File: src/rtl/rst_seq_pkg.sv
// Shared types and width helpers for the staged reset-release sequencer.
package rst_seq_pkg;

  // Sequencer states
  typedef enum logic [2:0] {
    ST_IDLE  = 3'd0,
    ST_GAP   = 3'd1,
    ST_WAIT  = 3'd2,
    ST_RUN   = 3'd3,
    ST_ERROR = 3'd4
  } state_t;

  // Width of the shared gap/timeout counter; never narrower than one bit
  function automatic int cnt_width(input int gap, input int timeout);
    int m;
    m = (gap > timeout) ? gap : timeout;
    return (m < 32'sd2) ? 32'sd1 : $clog2(m);
  endfunction

  // Width of a stage index; never narrower than one bit
  function automatic int idx_width(input int nstage);
    return (nstage < 32'sd2) ? 32'sd1 : $clog2(nstage);
  endfunction

endpackage

File: src/rtl/rst_sequencer_if.sv
// Bundle between the sequencer and the reset domains it controls.
interface rst_sequencer_if
  import rst_seq_pkg::*;
#(
  parameter int NSTAGE = 4
) ();
  localparam int IDX_W = idx_width(NSTAGE);

  logic              rstgen;
  logic [NSTAGE-1:0] stage_done;
  logic [NSTAGE-1:0] stage_rst_n;
  logic              all_ready;
  logic              timeout_err;
  logic [IDX_W-1:0]  err_stage;

  // Sequencer side
  modport master (
    input  rstgen, stage_done,
    output stage_rst_n, all_ready, timeout_err, err_stage
  );

  // Reset generator / downstream domain side
  modport slave (
    output rstgen, stage_done,
    input  stage_rst_n, all_ready, timeout_err, err_stage
  );
endinterface

File: src/rtl/rst_seq_timer.sv
// Clearable up-counter shared by the gap and the done-wait phases.
// hit is high while the count equals the compare value.
module rst_seq_timer #(
  parameter int W = 4
) (
  input  logic         CLK,
  input  logic         nRST,
  input  logic         clr,
  input  logic         en,
  input  logic [W-1:0] cmp,
  output logic         hit
);
  logic [W-1:0] cnt_r;

  // Count register: clear has priority over enable
  always_ff @(posedge CLK) begin
    if (!nRST) begin
      cnt_r <= {W{1'b0}};
    end else if (clr) begin
      cnt_r <= {W{1'b0}};
    end else if (en) begin
      cnt_r <= cnt_r + W'(1'b1);
    end else begin
      cnt_r <= cnt_r;
    end
  end

  assign hit = (cnt_r == cmp);
endmodule

File: src/rtl/rst_sequencer.sv
// Staged reset-release sequencer: releases NSTAGE domains in order, one
// gap apart, waiting for each domain's done before moving on. A missing
// done raises a sticky timeout and returns every domain to reset.
module rst_sequencer
  import rst_seq_pkg::*;
#(
  parameter int NSTAGE  = 4,
  parameter int GAP     = 16,
  parameter int TIMEOUT = 1024
) (
  input  logic             CLK,
  input  logic             nRST,
  rst_sequencer_if.master  bus
);
  localparam int IDX_W = idx_width(NSTAGE);
  localparam int CNT_W = cnt_width(GAP, TIMEOUT);
  localparam logic [IDX_W-1:0] LAST_IDX = IDX_W'(NSTAGE - 32'sd1);
  localparam logic [CNT_W-1:0] GAP_CMP  = CNT_W'(GAP - 32'sd1);
  localparam logic [CNT_W-1:0] TMO_CMP  = CNT_W'(TIMEOUT - 32'sd1);

  state_t            state_r, state_nxt_s;
  logic [IDX_W-1:0]  idx_r, idx_nxt_s;
  logic [NSTAGE-1:0] idx_oh_s;
  logic              done_s;

  logic              tmr_active_s, tmr_clr_s, tmr_en_s, tmr_hit_s;
  logic [CNT_W-1:0]  tmr_cmp_s;

  logic [NSTAGE-1:0] stage_rst_n_r, stage_rst_n_nxt_s;
  logic              all_ready_r, all_ready_nxt_s;
  logic              timeout_err_r, timeout_err_nxt_s;
  logic [IDX_W-1:0]  err_stage_r, err_stage_nxt_s;

  // Decode the current stage and pick out only its done bit
  always_comb begin
    done_s = 1'b0;
    for (int i = 0; i < NSTAGE; i++) begin
      idx_oh_s[i] = (idx_r == IDX_W'(i));
      done_s      = done_s | (bus.stage_done[i] & idx_oh_s[i]);
    end
  end

  // One counter serves both phases; it restarts on every state change
  assign tmr_cmp_s    = (state_r == ST_GAP) ? GAP_CMP : TMO_CMP;
  assign tmr_active_s = (state_r == ST_GAP) || (state_r == ST_WAIT);
  assign tmr_clr_s    = !tmr_active_s || (state_nxt_s != state_r);
  assign tmr_en_s     = !tmr_clr_s;

  rst_seq_timer #(.W(CNT_W)) u_timer (
    .CLK  (CLK),
    .nRST (nRST),
    .clr  (tmr_clr_s),
    .en   (tmr_en_s),
    .cmp  (tmr_cmp_s),
    .hit  (tmr_hit_s)
  );

  // State and stage index registers
  always_ff @(posedge CLK) begin
    if (!nRST) begin
      state_r <= ST_IDLE;
      idx_r   <= {IDX_W{1'b0}};
    end else begin
      state_r <= state_nxt_s;
      idx_r   <= idx_nxt_s;
    end
  end

  // Next state; a low rstgen sends everything back to IDLE from anywhere
  always_comb begin
    state_nxt_s = state_r;
    idx_nxt_s   = idx_r;
    if (!bus.rstgen) begin
      state_nxt_s = ST_IDLE;
      idx_nxt_s   = {IDX_W{1'b0}};
    end else begin
      case (state_r)
        ST_IDLE: begin
          state_nxt_s = ST_GAP;
          idx_nxt_s   = {IDX_W{1'b0}};
        end
        ST_GAP: begin
          if (tmr_hit_s) begin
            state_nxt_s = ST_WAIT;
          end else begin
            state_nxt_s = ST_GAP;
          end
        end
        ST_WAIT: begin
          // done wins over a timeout on the same edge
          if (done_s) begin
            if (idx_r == LAST_IDX) begin
              state_nxt_s = ST_RUN;
            end else begin
              state_nxt_s = ST_GAP;
              idx_nxt_s   = idx_r + IDX_W'(1'b1);
            end
          end else if (tmr_hit_s) begin
            state_nxt_s = ST_ERROR;
          end else begin
            state_nxt_s = ST_WAIT;
          end
        end
        ST_RUN:   state_nxt_s = ST_RUN;
        ST_ERROR: state_nxt_s = ST_ERROR;
        default: begin
          state_nxt_s = ST_IDLE;
          idx_nxt_s   = {IDX_W{1'b0}};
        end
      endcase
    end
  end

  // Next output values, computed from the transition being taken
  always_comb begin
    stage_rst_n_nxt_s = stage_rst_n_r;
    all_ready_nxt_s   = all_ready_r;
    timeout_err_nxt_s = timeout_err_r;
    err_stage_nxt_s   = err_stage_r;
    if (!bus.rstgen) begin
      stage_rst_n_nxt_s = {NSTAGE{1'b0}};
      all_ready_nxt_s   = 1'b0;
    end else begin
      case (state_r)
        ST_IDLE: begin
          stage_rst_n_nxt_s = {NSTAGE{1'b0}};
          all_ready_nxt_s   = 1'b0;
        end
        ST_GAP: begin
          if (tmr_hit_s) begin
            stage_rst_n_nxt_s = stage_rst_n_r | idx_oh_s;
          end else begin
            stage_rst_n_nxt_s = stage_rst_n_r;
          end
        end
        ST_WAIT: begin
          if (done_s) begin
            if (idx_r == LAST_IDX) begin
              all_ready_nxt_s = 1'b1;
            end else begin
              all_ready_nxt_s = all_ready_r;
            end
          end else if (tmr_hit_s) begin
            stage_rst_n_nxt_s = {NSTAGE{1'b0}};
            timeout_err_nxt_s = 1'b1;
            err_stage_nxt_s   = idx_r;
          end else begin
            stage_rst_n_nxt_s = stage_rst_n_r;
          end
        end
        ST_RUN:   all_ready_nxt_s = all_ready_r;
        ST_ERROR: stage_rst_n_nxt_s = {NSTAGE{1'b0}};
        default: begin
          stage_rst_n_nxt_s = {NSTAGE{1'b0}};
          all_ready_nxt_s   = 1'b0;
        end
      endcase
    end
  end

  // Output registers; timeout flag and stage survive everything but nRST
  always_ff @(posedge CLK) begin
    if (!nRST) begin
      stage_rst_n_r <= {NSTAGE{1'b0}};
      all_ready_r   <= 1'b0;
      timeout_err_r <= 1'b0;
      err_stage_r   <= {IDX_W{1'b0}};
    end else begin
      stage_rst_n_r <= stage_rst_n_nxt_s;
      all_ready_r   <= all_ready_nxt_s;
      timeout_err_r <= timeout_err_nxt_s;
      err_stage_r   <= err_stage_nxt_s;
    end
  end

  assign bus.stage_rst_n = stage_rst_n_r;
  assign bus.all_ready   = all_ready_r;
  assign bus.timeout_err = timeout_err_r;
  assign bus.err_stage   = err_stage_r;
endmodule

File: src/flat_wrapper.sv
// flat-port wrapper written by rule: the top's interface ports become plain ports
module rst_sequencer_flat import rst_seq_pkg::*;
#(
  parameter int NSTAGE  = 4,
  parameter int GAP     = 16,
  parameter int TIMEOUT = 1024
)
  (CLK, nRST, bus_rstgen, bus_stage_done, bus_stage_rst_n, bus_all_ready, bus_timeout_err, bus_err_stage);
  rst_sequencer_if #(.NSTAGE(NSTAGE)) bus_i ();
  input  logic CLK;
  input  logic nRST;
  input wire logic [$bits(bus_i.rstgen)-1:0] bus_rstgen;
  input wire logic [$bits(bus_i.stage_done)-1:0] bus_stage_done;
  output wire logic [$bits(bus_i.stage_rst_n)-1:0] bus_stage_rst_n;
  output wire logic [$bits(bus_i.all_ready)-1:0] bus_all_ready;
  output wire logic [$bits(bus_i.timeout_err)-1:0] bus_timeout_err;
  output wire logic [$bits(bus_i.err_stage)-1:0] bus_err_stage;
  assign bus_i.rstgen = bus_rstgen;
  assign bus_i.stage_done = bus_stage_done;
  assign bus_stage_rst_n = bus_i.stage_rst_n;
  assign bus_all_ready = bus_i.all_ready;
  assign bus_timeout_err = bus_i.timeout_err;
  assign bus_err_stage = bus_i.err_stage;
  rst_sequencer #(.NSTAGE(NSTAGE), .GAP(GAP), .TIMEOUT(TIMEOUT)) u_core (.CLK(CLK), .nRST(nRST), .bus(bus_i));
endmodule
File: config.mk
export PLATFORM = asap7
export DESIGN_NAME = rst_sequencer_flat
export DESIGN_NICKNAME = d
export VERILOG_FILES = /design/src/rtl/rst_seq_pkg.sv /design/src/rtl/rst_sequencer_if.sv /design/src/rtl/rst_seq_timer.sv /design/src/rtl/rst_sequencer.sv /design/src/flat_wrapper.sv
export SDC_FILE = /design/constraint.sdc
export NUM_CORES = 1
export LEC_CHECK = 0
export ABC_AREA = 1
export BUFFER_PORTS_ARGS = -buffer_cell BUFx2_ASAP7_75t_R
export CAP_MARGIN = 20
export CORE_UTILIZATION = 50
export CORNER = WC
export CTS_CLUSTER_SIZE = 25
export DETAILED_ROUTE_END_ITERATION = 10
export PLACE_DENSITY = 0.71
export SYNTH_ARGS = -nofsm -noshare
export SYNTH_HDL_FRONTEND = slang
export SYNTH_SLANG_ARGS = --single-unit
File: constraint.sdc
# times in ps, capacitances in fF
create_clock -name CLK -period 715 [get_ports CLK]
set_clock_uncertainty 5 [all_clocks]
set_input_delay 71.5 -clock CLK [delete_from_list [all_inputs] [get_ports CLK]]
set_output_delay 71.5 -clock CLK [all_outputs]
set_load 5 [all_outputs]
==> results of run 1 <==
==> flip-flops by register name, summed over array words and instances, names as in the netlist <==
name                    count
u_core.u_timer.cnt_r       10
u_core.bus.stage_rst_n      4
u_core.idx_r                2
u_core.bus.timeout_err      1
u_core.state_r              3
u_core.bus.all_ready        1
u_core.bus.err_stage        2
==> report_power, final <==
part | total, mW | switching (mW) | internal (mW)
clock network | 0.0171 | 0.00905 | 0.00800
logic | 0.00536 | 0.00327 | 0.00190
registers | 0.0305 | 0.000389 | 0.0300
total | 0.0529 | 0.0127 | 0.0399
==> area by class of cell <==
cell class,count,area [um^2]
Tap cell,44,1.28
Sequential cell,23,6.71
Timing Repair Buffer,14,1.02
Clock buffer,4,0.423
Multi-Input combinational cell,98,11.0
Inverter,27,1.27
Fill cell,209,15.2
==> path summary, 6_finish.rpt <==
path,from,endpoint,slack [ps]
worst min register to register,u_core.bus.timeout_err$_SDFFE_PN0P_,u_core.bus.timeout_err$_SDFFE_PN0P_,75
worst max register to register,u_core.idx_r[0]$_SDFFE_PN0P_,u_core.u_timer.cnt_r[3]$_SDFF_PP0_,220
worst max-delay path,u_core.idx_r[0]$_SDFFE_PN0P_,u_core.u_timer.cnt_r[3]$_SDFF_PP0_,220
worst min-delay path,nRST,u_core.state_r[0]$_SDFF_PN0_,23
==> metal layers <==
layer | GRT usage, % | vias to the layer above
M6 | 0 | 0
M4 | 1.72 | 9
M2 | 11.4 | 616
M5 | 1.80 | 0
M7 | 0 | -
M3 | 12.1 | 31
M1 | - | 507
==> Yosys cell counts (all sizes together) <==
cell / n
INV: 27
DFFHQN: 23
NOR2: 16
NAND2: 13
AOI21: 12
NOR3: 11
AND3: 9
AND2: 7
OAI21: 6
AO21: 5
BUF: 5
OA21: 4
XOR2: 4
XNOR2: 3
NAND3: 2
OR2: 2
OR3: 2
AO31: 1
OA211: 1
==> stage by stage <==
step	cell area (um^2)	util (%)	power (mW)
detailed placement	21.3	57.6	0.0372
global route	21.7	58.8	0.0545
CTS	21.7	58.8	0.0534
finish	21.7	58.8	0.0529
global placement	21.3	57.6	0.0371
floorplan	19.6	-	0.0364
==> critical path, cell delays in order, from the launching register on <==
cell	delay [ps]
DFFHQNx1_ASAP7_75t_R	145
NOR2x2_ASAP7_75t_R	50
AND2x4_ASAP7_75t_R	40
NOR2x1_ASAP7_75t_R	24
NAND2x2_ASAP7_75t_R	23
OAI21x1_ASAP7_75t_R	23
AOI21x1_ASAP7_75t_R	21
OAI21x1_ASAP7_75t_R	103
NOR3x1_ASAP7_75t_R	52
==> kinds of logic after synthesis <==
kind of cell / after synthesis
buf+inv: 32
flops: 23
simple gates: 62
compound gates: 29
xor+xnor: 7
==> impl_summary.txt, run 1 <==
----------------------------------------------------
[Power]
  Worst IR Drop VDD ... 0.944 mV
  Static leakage ... 260 nW
  Power Density ... 2440 nW/um^2

[Global routing]
  Vias in the first global route ... 1193
  Total Routing Usage GR ... 5.60%
  First-pass GRT wire length ... 488 um
  Gr ovfl total ... 0
  Maximum number of pins on one net before global-route repair ... 14

[CTS]
  Insertion delay of the later-clocked pin in the worst-skew pair ... 73 ps
  Depth of the CTS H-tree ... 1
  Hold Buf Count CTS ... 0
  Cts bufs inserted ... 3
  Num Clock Sinks ... 23
  CTS tree ... done
  Clock transition time at the flip-flop clock pins of the worst setup and hold paths ... 63 ps
  Deepest clock path buffer count ... 2
  Cells resized by post-CTS repair ... 0
  Root buf cell ... BUFx2_ASAP7_75t_R
  Post-CTS Setup Repair Bufs ... 0

[Finish]
  Final Instance Count excl. Fillers ... 210
  Final net count ... 174
  N_diodes ... 0
  Area overhead of the layout relative to synthesis ... 10.4%
  Share of cells above drive strength 1 ... 27.1%
  Most common cell after layout, fill and taps aside ... INVx1_ASAP7_75t_R
  Highest-count cells in the layout ignoring fill and taps ... 25 x INVx1_ASAP7_75t_R, 23 x DFFHQNx1_ASAP7_75t_R, 17 x BUFx2_ASAP7_75t_R

[Floorplanning]
  Number of placement rows ... 22
  # IOs ... 15
  Vertical extent of the die ... 8.27 um
  Starting Density ... 53.2%
  Standard cell core area ... 36.9 um^2
  Area of the die ... 68.3 um^2
  Die extent in x ... 8.27 um

[Yosys]
  Fraction of the yosys area taken by sequential cells ... 34.1%
  Gate count after technology mapping ... 153
  Yosys top cell by area ... DFFHQNx1_ASAP7_75t_R
  Post-synthesis share of cell area spent on xor and xnor gates ... 5.72%
  Number of library cell types mapped by synthesis ... 28
  Mapped cell area ... 19.6 um^2
  Avg Inst Size Synth ... 0.128 um^2
  Adder-cell share of the synthesized area ... 0%
  Register bit total from synthesis ... 23
  Synthesized-area fraction occupied by ao, oa, aoi and oai cells ... 16.8%
  Dominant combinational cell family by area after synthesis ... simple AND/OR/NAND/NOR gates
  Area fraction of the dominant cell type after synthesis ... 34.1%
  Area fraction in and, or, nand and nor cells after synthesis ... 33.4%
  Net count after synthesis ... 160
  Synth warn ... 1
  Synth top area cells ... DFFHQNx1_ASAP7_75t_R 34%, NOR3x1_ASAP7_75t_R 9.0%, AOI21x1_ASAP7_75t_R 7.1%

[Timing]
  Worst Tran Pin Value ... 216 ps
  Maximum operating frequency ... 2020 MHz
  Max Transition Viols Final ... 0
  Worst slack on hold paths ... 22.8 ps
  Final setup violation count ... 0
  Crit path time final ... 495 ps
  Post-route setup TNS ... 0 ps
  Final hold violation count ... 0
  Worst slew margin relative to its limit ... 32.5%
  Period utilisation layout ... 69.2%
  Unrepaired setup endpoints after global routing ... false
  Worst Setup Slack, final ... 220 ps

[Critical path]
  Category of the most critical setup path ... flip-flop to flip-flop
  Worst-path fanout max ... 10
  Critical path launch point type ... flip-flop
  Critical path data arrival time ... 557 ps
  Depth of the most critical reg-to-reg path ... 8
  CP Capture Type ... flip-flop
  CP Data Required Time ... 777 ps

[Drt]
  DRC marker count from the first detailed-route iteration ... 9
  Routed len/inst ... 1.29 um
  Wire length on M2 ... 107 um
  Routed WL ... 271 um
  Vias per cell ... 5.54
  Top metal layer carrying routed signals ... M5
  Via count ... 1163
  WL M4 ... 11 um
  Routed M3 length ... 147 um
  DRC violation count after routing ... 0
  First drt pass iteration count ... 3
  Number of nets with antenna violations after routing ... 0

[Placed design]
  Worst Setup Slack post-DPL ... 232 ps
  Sum of net half-perimeters after detailed placement ... 225 um
  Global placement routability congestion ... 0.497
  Number of buffer cells added on primary ports ... 14
  Number of placed cells counting well taps ... 206

[Min path]
  Hold path cells ... 2
  Hold Path Class ... primary input to flip-flop

[Outcome]
  Outcome ... finished clean

[Run]
  Maximum Capacitance Violations ... 0

----------------------------------------------------
(Power assumes the default switching activity.)
==> inputs of run 2 (changes only) <==
- ABC_AREA: 1 -> 0
- PLACE_DENSITY: 0.71 -> 0.74
- clock period: 715 -> 420 ps (I/O delays scaled with it)
==> run 2 against run 1 <==
  * The flow now finishes with violations (setup timing)
  * Worst hold slack about the same
  * Critical path depth is 2 lower
  * Sequential share of layout area is 4.5 points lower
  * Fmax rose by 7.9%
  * First-iteration DRC count grew to 3.2 times the previous value
  * Combinational power rose by 40%
  * Sequential cell count unchanged
  * Global-route usage is 1.4 points higher
  * Die area increased by 1.4%
  * Final area increased by 17%
  * Critical path type unchanged
  * Largest cell class unchanged
==> impl_summary.txt, run 2 <==
----------------------------------------------------
[Floorplanning]
  Die extent in x ... 8.33 um
  # IOs ... 15
  Starting Density ... 51.4%
  Number of placement rows ... 23
  Area of the die ... 69.3 um^2
  Standard cell core area ... 38.9 um^2
  Vertical extent of the die ... 8.33 um

[Finish]
  Sequential cell area ... 6.71 um^2
  Highest-count cells in the layout ignoring fill and taps ... 51 x BUFx2_ASAP7_75t_R, 23 x DFFHQNx1_ASAP7_75t_R, 15 x INVx1_ASAP7_75t_R
  Multi-input gate area ... 11.9 um^2
  Area overhead of the layout relative to synthesis ... 26.8%
  Post-Layout Inst Area ... 25.4 um^2
  N_diodes ... 0
  Layout Utilization ... 65.2%
  Share of cells above drive strength 1 ... 48.3%
  Final net count ... 215
  Most common cell after layout, fill and taps aside ... BUFx2_ASAP7_75t_R
  Fillers ... 220
  Number of flip-flops in the largest register ... 10
  Final Instance Count excl. Fillers ... 253
  Top register by number of flip-flops ... u_core.u_timer.cnt_r

[Timing]
  Final setup violation count ... 18
  Worst Tran Pin Value ... 78.9 ps
  Worst slack on hold paths ... 22.8 ps
  Maximum operating frequency ... 2180 MHz
  Unrepaired setup endpoints after global routing ... true
  Crit path time final ... 459 ps
  Worst Setup Slack, final ... -38.7 ps
  Period utilisation layout ... 109%
  Final hold violation count ... 0
  Worst slew margin relative to its limit ... 75.3%
  Max Transition Viols Final ... 0
  Post-route setup TNS ... -493 ps

[Critical path]
  Worst reg2reg path endpoint ... u_core.u_timer.cnt_r[8]$_SDFF_PP0_
  Reg2Reg Setup Slack ... -39 ps
  CP Capture Type ... flip-flop
  Worst-path fanout max ... 5
  Critical Path Source ... u_core.u_timer.cnt_r[1]$_SDFF_PP0_
  Critical path launch point type ... flip-flop
  CP Data Required Time ... 469 ps
  Depth of the most critical reg-to-reg path ... 6
  Startpoint of the most critical register-to-register path ... u_core.u_timer.cnt_r[1]$_SDFF_PP0_
  Termination of the worst setup path ... u_core.u_timer.cnt_r[8]$_SDFF_PP0_
  Critical path data arrival time ... 508 ps
  Category of the most critical setup path ... flip-flop to flip-flop

[Yosys]
  Net count after synthesis ... 160
  Yosys top cell by area ... DFFHQNx1_ASAP7_75t_R
  Avg Inst Size Synth ... 0.131 um^2
  Area fraction of the dominant cell type after synthesis ... 33.5%
  Synth top area cells ... DFFHQNx1_ASAP7_75t_R 34%, AND2x2_ASAP7_75t_R 6.1%, AND3x4_ASAP7_75t_R 6.1%
  Synth warn ... 1
  List of most frequent post-synthesis cells ... 23 x DFFHQNx1_ASAP7_75t_R, 15 x INVx1_ASAP7_75t_R, 14 x AND2x2_ASAP7_75t_R, 13 x NAND2x1_ASAP7_75t_R, 9 x OR3x1_ASAP7_75t_R
  Dominant cell by count in the synthesized netlist ... DFFHQNx1_ASAP7_75t_R
  Gate count after technology mapping ... 153
  Mapped cell area ... 20.0 um^2
  Fraction of the yosys area taken by sequential cells ... 33.5%
  Proportion of register bits with asynchronous set or reset after synthesis ... 0%
  Top flip-flop cell by instance count after synthesis ... DFFHQNx1_ASAP7_75t_R
  Register bit total from synthesis ... 23
  Number of library cell types mapped by synthesis ... 31

[Outcome]
  Violated checks ... setup timing
  Outcome ... finished with violations

[Placed design]
  Number of placed cells counting well taps ... 240
  Sum of net half-perimeters after detailed placement ... 285 um
  Number of buffer cells added on primary ports ... 14
  Placed cell areas ... 24.2 um^2
  Global placement routability congestion ... 0.486

[CTS]
  Depth of the CTS H-tree ... 1
  Insertion delay of the later-clocked pin in the worst-skew pair ... 73 ps
  Deepest clock path buffer count ... 2
  Num Clock Sinks ... 23
  Cts bufs inserted ... 3
  Root buf cell ... BUFx2_ASAP7_75t_R
  Clock transition time at the flip-flop clock pins of the worst setup and hold paths ... 62 ps
  CTS tree ... done

[Run]
  Maximum Capacitance Violations ... 0

[Global routing]
  Total Routing Usage GR ... 6.97%
  First-pass GRT wire length ... 613 um
  Maximum number of pins on one net before global-route repair ... 14
  Vias in the first global route ... 1412
  Gr ovfl total ... 0

[Power]
  Static leakage ... 372 nW
  Worst IR Drop VDD ... 1.34 mV
  Power Density ... 3460 nW/um^2

[Drt]
  Routed len/inst ... 1.46 um
  First drt pass iteration count ... 2
  DRC marker count from the first detailed-route iteration ... 29
  Top metal layer carrying routed signals ... M5
  DRC violation count after routing ... 0
  Routed M3 length ... 188 um
  Vias per cell ... 6.19
  Via count ... 1567
  Routed WL ... 369 um
  WL M4 ... 29 um
  Wire length on M2 ... 142 um
  Number of nets with antenna violations after routing ... 0

[Min path]
  Hold Path Class ... primary input to flip-flop

----------------------------------------------------
run 2: power by group:
part | total (mW) | internal (mW) | leakage (nW) | switching, mW
sequential | 0.0511 | 0.0509 | 58.1 | 0.000146
clock | 0.0291 | 0.0136 | 7.07 | 0.0155
combinational | 0.00752 | 0.00314 | 307 | 0.00407
total | 0.0877 | 0.0677 | 372 | 0.0197
run 2: cell type report:
class | count | share of cell area (%)
Tap cell | 46 | 5.29
Timing Repair Buffer | 57 | 16.9
Clock buffer | 4 | 1.67
Sequential cell | 23 | 26.4
Inverter | 16 | 2.82
Multi-Input combinational cell | 107 | 46.9
run 2: worst min-delay path by stage:
stage                                           startpoint                                     end  slack, ps  cells past startpoint
floorplan                                             nRST     u_core.bus.timeout_err$_SDFFE_PN0P_         45                      2
global placement       u_core.bus.timeout_err$_SDFFE_PN0P_     u_core.bus.timeout_err$_SDFFE_PN0P_         72                      1
detailed placement  u_core.bus.stage_rst_n[2]$_SDFFE_PN0P_  u_core.bus.stage_rst_n[2]$_SDFFE_PN0P_         74                      1
CTS                                                   nRST     u_core.bus.timeout_err$_SDFFE_PN0P_         22                      4
global route                                          nRST     u_core.bus.timeout_err$_SDFFE_PN0P_         24                      4
finish                                                nRST     u_core.bus.timeout_err$_SDFFE_PN0P_         23                      4
run 2: cells by family after synthesis:
kind of cell | after synthesis | synth area share (%)
buffers and inverters | 24 | 7.51
and+or+nand+nor | 67 | 35.1
DFF | 23 | 33.5
AOI/OAI and AO/OA | 36 | 21.4
xor gates and xnor gates | 3 | 2.41
run 2: critical path: stages (launching register included):
cell and delay [ps]:
DFFHQNx1_ASAP7_75t_R 92, OR5x1_ASAP7_75t_R 77, OR4x1_ASAP7_75t_R 64, NAND3x1_ASAP7_75t_R 29, AND5x1_ASAP7_75t_R 70, OA21x2_ASAP7_75t_R 58, AND3x4_ASAP7_75t_R 45
run 2: metal layers:
metal	track usage, %	vias to the layer above
M4	1.34	11
M2	15.6	826
M7	0	-
M6	0	0
M5	2.11	0
M3	14.6	85
M1	-	645
run 2: metrics by stage:
stage | total power, mW | worst slack, ps
4_1_cts | 0.0880 | -38.9
3_3_place_gp | 0.0604 | -36.6
5_1_grt | 0.0896 | -54.5
6_report | 0.0877 | -38.7
2_1_floorplan | 0.0583 | -41.5
3_5_place_dp | 0.0605 | -42.7
run 2: timing repair:
item                                    in CTS  in global routing
resized for setup                            0                  5
setup buffers                                2                  5
hold buffers                                 1                  0
endpoints found under the hold margin        1                  0
gates cloned                                 1                  0
endpoints found under the setup margin      19                 21
pin swaps                                   13                 16
==> inputs of run 3 (changes only) <==
- GPL_TIMING_DRIVEN: not set -> 0
==> run 3 against run 2 <==
  * The run still ends with setup timing unresolved
  * Final area is 3.0% lower
  * Global-route usage is 0.29 points lower
  * Via count is 4.9% lower
  * First-iteration DRC count is 31% higher
  * Sequential cell count stayed put
  * Clock power is 23% lower
  * Critical path depth is 1 higher
  * Count of clock-buffer cells in the layout stayed put
  * Sequential share of layout area is 0.83 points higher
  * Fmax is 1.9% lower
  * Critical endpoint is now u_core.u_timer.cnt_r[5]$_SDFF_PP0_
==> impl_summary.txt, run 3 (synthesized netlist as in run 2, its figures left out) <==
----------------------------------------------------
[CTS]
  Root buf cell ... BUFx2_ASAP7_75t_R
  Deepest clock path buffer count ... 2
  Num Clock Sinks ... 23
  Depth of the CTS H-tree ... 1
  Insertion delay of the later-clocked pin in the worst-skew pair ... 72 ps
  Clock transition time at the flip-flop clock pins of the worst setup and hold paths ... 60 ps
  Cts bufs inserted ... 3
  CTS tree ... done

[Critical path]
  Highest cell delay on the worst timing path ... 102 ps
  Critical path data arrival time ... 517 ps
  Critical Path Slowest Stage Cell ... DFFHQNx1_ASAP7_75t_R
  CP Capture Type ... flip-flop
  CP Data Required Time ... 469 ps
  Critical path launch point type ... flip-flop
  Category of the most critical setup path ... flip-flop to flip-flop
  Worst-path fanout max ... 10
  Cell Chain, Critical Path ... OR5x1 > OR4x1 > NAND3x1 > AND5x1 > OA21x2 > BUFx12f > AND3x4

[Power]
  Static leakage ... 362 nW
  Power Density ... 3300 nW/um^2
  Pwr Total ... 81.2 uW
  Worst IR Drop VDD ... 1.49 mV

[Drt]
  DRC marker count from the first detailed-route iteration ... 38
  Via count ... 1490
  DRC violation count after routing ... 0
  Vias per cell ... 6.21
  Routed len/inst ... 1.48 um
  First drt pass iteration count ... 2
  Number of nets with antenna violations after routing ... 0
  Routed WL ... 354 um

[Floorplanning]
  Die extent in x ... 8.33 um
  Area of the die ... 69.3 um^2
  Vertical extent of the die ... 8.33 um
  Number of placement rows ... 23
  Standard cell core area ... 38.9 um^2
  Starting Density ... 51.4%
  # IOs ... 15

[Finish]
  Share of cells above drive strength 1 ... 45.4%
  Number of flip-flops in the largest register ... 10
  Top register by number of flip-flops ... u_core.u_timer.cnt_r
  Fillers ... 213
  Final net count ... 202
  Most common cell after layout, fill and taps aside ... BUFx2_ASAP7_75t_R
  N_diodes ... 0
  Area overhead of the layout relative to synthesis ... 23.0%
  Post-Layout Inst Area ... 24.6 um^2
  Highest-count cells in the layout ignoring fill and taps ... 39 x BUFx2_ASAP7_75t_R, 23 x DFFHQNx1_ASAP7_75t_R, 14 x INVx1_ASAP7_75t_R, 14 x AND2x2_ASAP7_75t_R, 13 x NAND2x1_ASAP7_75t_R
  Layout Utilization ... 63.2%

[Timing]
  Worst Tran Pin Value ... 96.2 ps
  Post-route setup TNS ... -544 ps
  Final setup violation count ... 17
  Period utilisation layout ... 111%
  Worst Setup Slack, final ... -47.7 ps
  Unrepaired setup endpoints after global routing ... true
  Crit path time final ... 468 ps
  Maximum operating frequency ... 2140 MHz
  Final hold violation count ... 0
  Worst slew margin relative to its limit ... 69.9%
  Max Transition Viols Final ... 0

[Outcome]
  Outcome ... finished with violations
  Violated checks ... setup timing

[Global routing]
  Maximum number of pins on one net before global-route repair ... 13
  Gr ovfl total ... 0
  Total Routing Usage GR ... 6.68%
  Vias in the first global route ... 1432
  First-pass GRT wire length ... 593 um

[Run]
  Maximum Capacitance Violations ... 0

[Placed design]
  Worst Setup Slack post-DPL ... -69.2 ps
  Placed cell areas ... 22.4 um^2
  Sum of net half-perimeters after detailed placement ... 262 um
  Number of buffer cells added on primary ports ... 14
  Global placement routability congestion ... 0.496

[Min path]
  Hold Path Class ... primary input to flip-flop

----------------------------------------------------
-- run 3: final cells by class --
type	count	area [um^2]	area share, %
Inverter	16	0.744	3.02
Multi-Input combinational cell	106	11.8	48.0
Clock buffer	4	0.292	1.19
Buffer	7	0.802	3.26
Sequential cell	23	6.71	27.3
Timing Repair Buffer	38	2.92	11.9
Tap cell	46	1.34	5.45
-- run 3: worst max-delay path, delay by kind of cell, from the launching register on --
family                 cells  cell delay, ps
DFF                        1             102
buffers and inverters      1              31
AOI/OAI and AO/OA          1              40
and+or+nand+nor            5             270
-- run 3: worst paths after layout --
kind,startpoint,end,slack [ps],cells past startpoint
worst max-delay path,u_core.u_timer.cnt_r[2]$_SDFF_PP0_,u_core.u_timer.cnt_r[5]$_SDFF_PP0_,-48,7
worst min-delay path,nRST,u_core.bus.timeout_err$_SDFFE_PN0P_,21,4
worst max register to register,u_core.u_timer.cnt_r[2]$_SDFF_PP0_,u_core.u_timer.cnt_r[5]$_SDFF_PP0_,-48,7
worst min register to register,u_core.bus.stage_rst_n[3]$_SDFFE_PN0P_,u_core.bus.stage_rst_n[3]$_SDFFE_PN0P_,74,1
-- run 3: layer usage --
layer	GRT usage [%]	up-vias	wire (um)
M1	-	617	-
M2	13.4	793	128
M3	14.9	68	192
M4	1.40	12	21
M5	2.56	0	11
M6	0	0	0
M7	0	-	0
-- run 3: metrics by stage --
| step | cells | hold WS [ps] |
|---|---|---|
| 2_1_floorplan | 153 | 45.2 |
| 3_3_place_gp | 213 | 72.8 |
| 3_5_place_dp | 213 | 75.3 |
| 4_1_cts | 233 | 19.8 |
| 5_1_grt | 240 | 19.9 |
| 6_report | 240 | 20.9 |
-- run 3: where the power goes --
part	total, mW	internal [mW]	leakage (nW)	switching [mW]
registers	0.0511	0.0509	58.1	0.000173
clock network	0.0225	0.00757	3.77	0.0149
logic	0.00752	0.00325	300	0.00397
-- run 3: timing repair --
item | CTS | global route
pin swaps | 10 | 5
setup endpoints to repair | 17 | 16
setup buffers | 16 | 7
gates resized for setup | 4 | 6
hold buffers | 1 | 0
endpoints found under the hold margin | 1 | 0
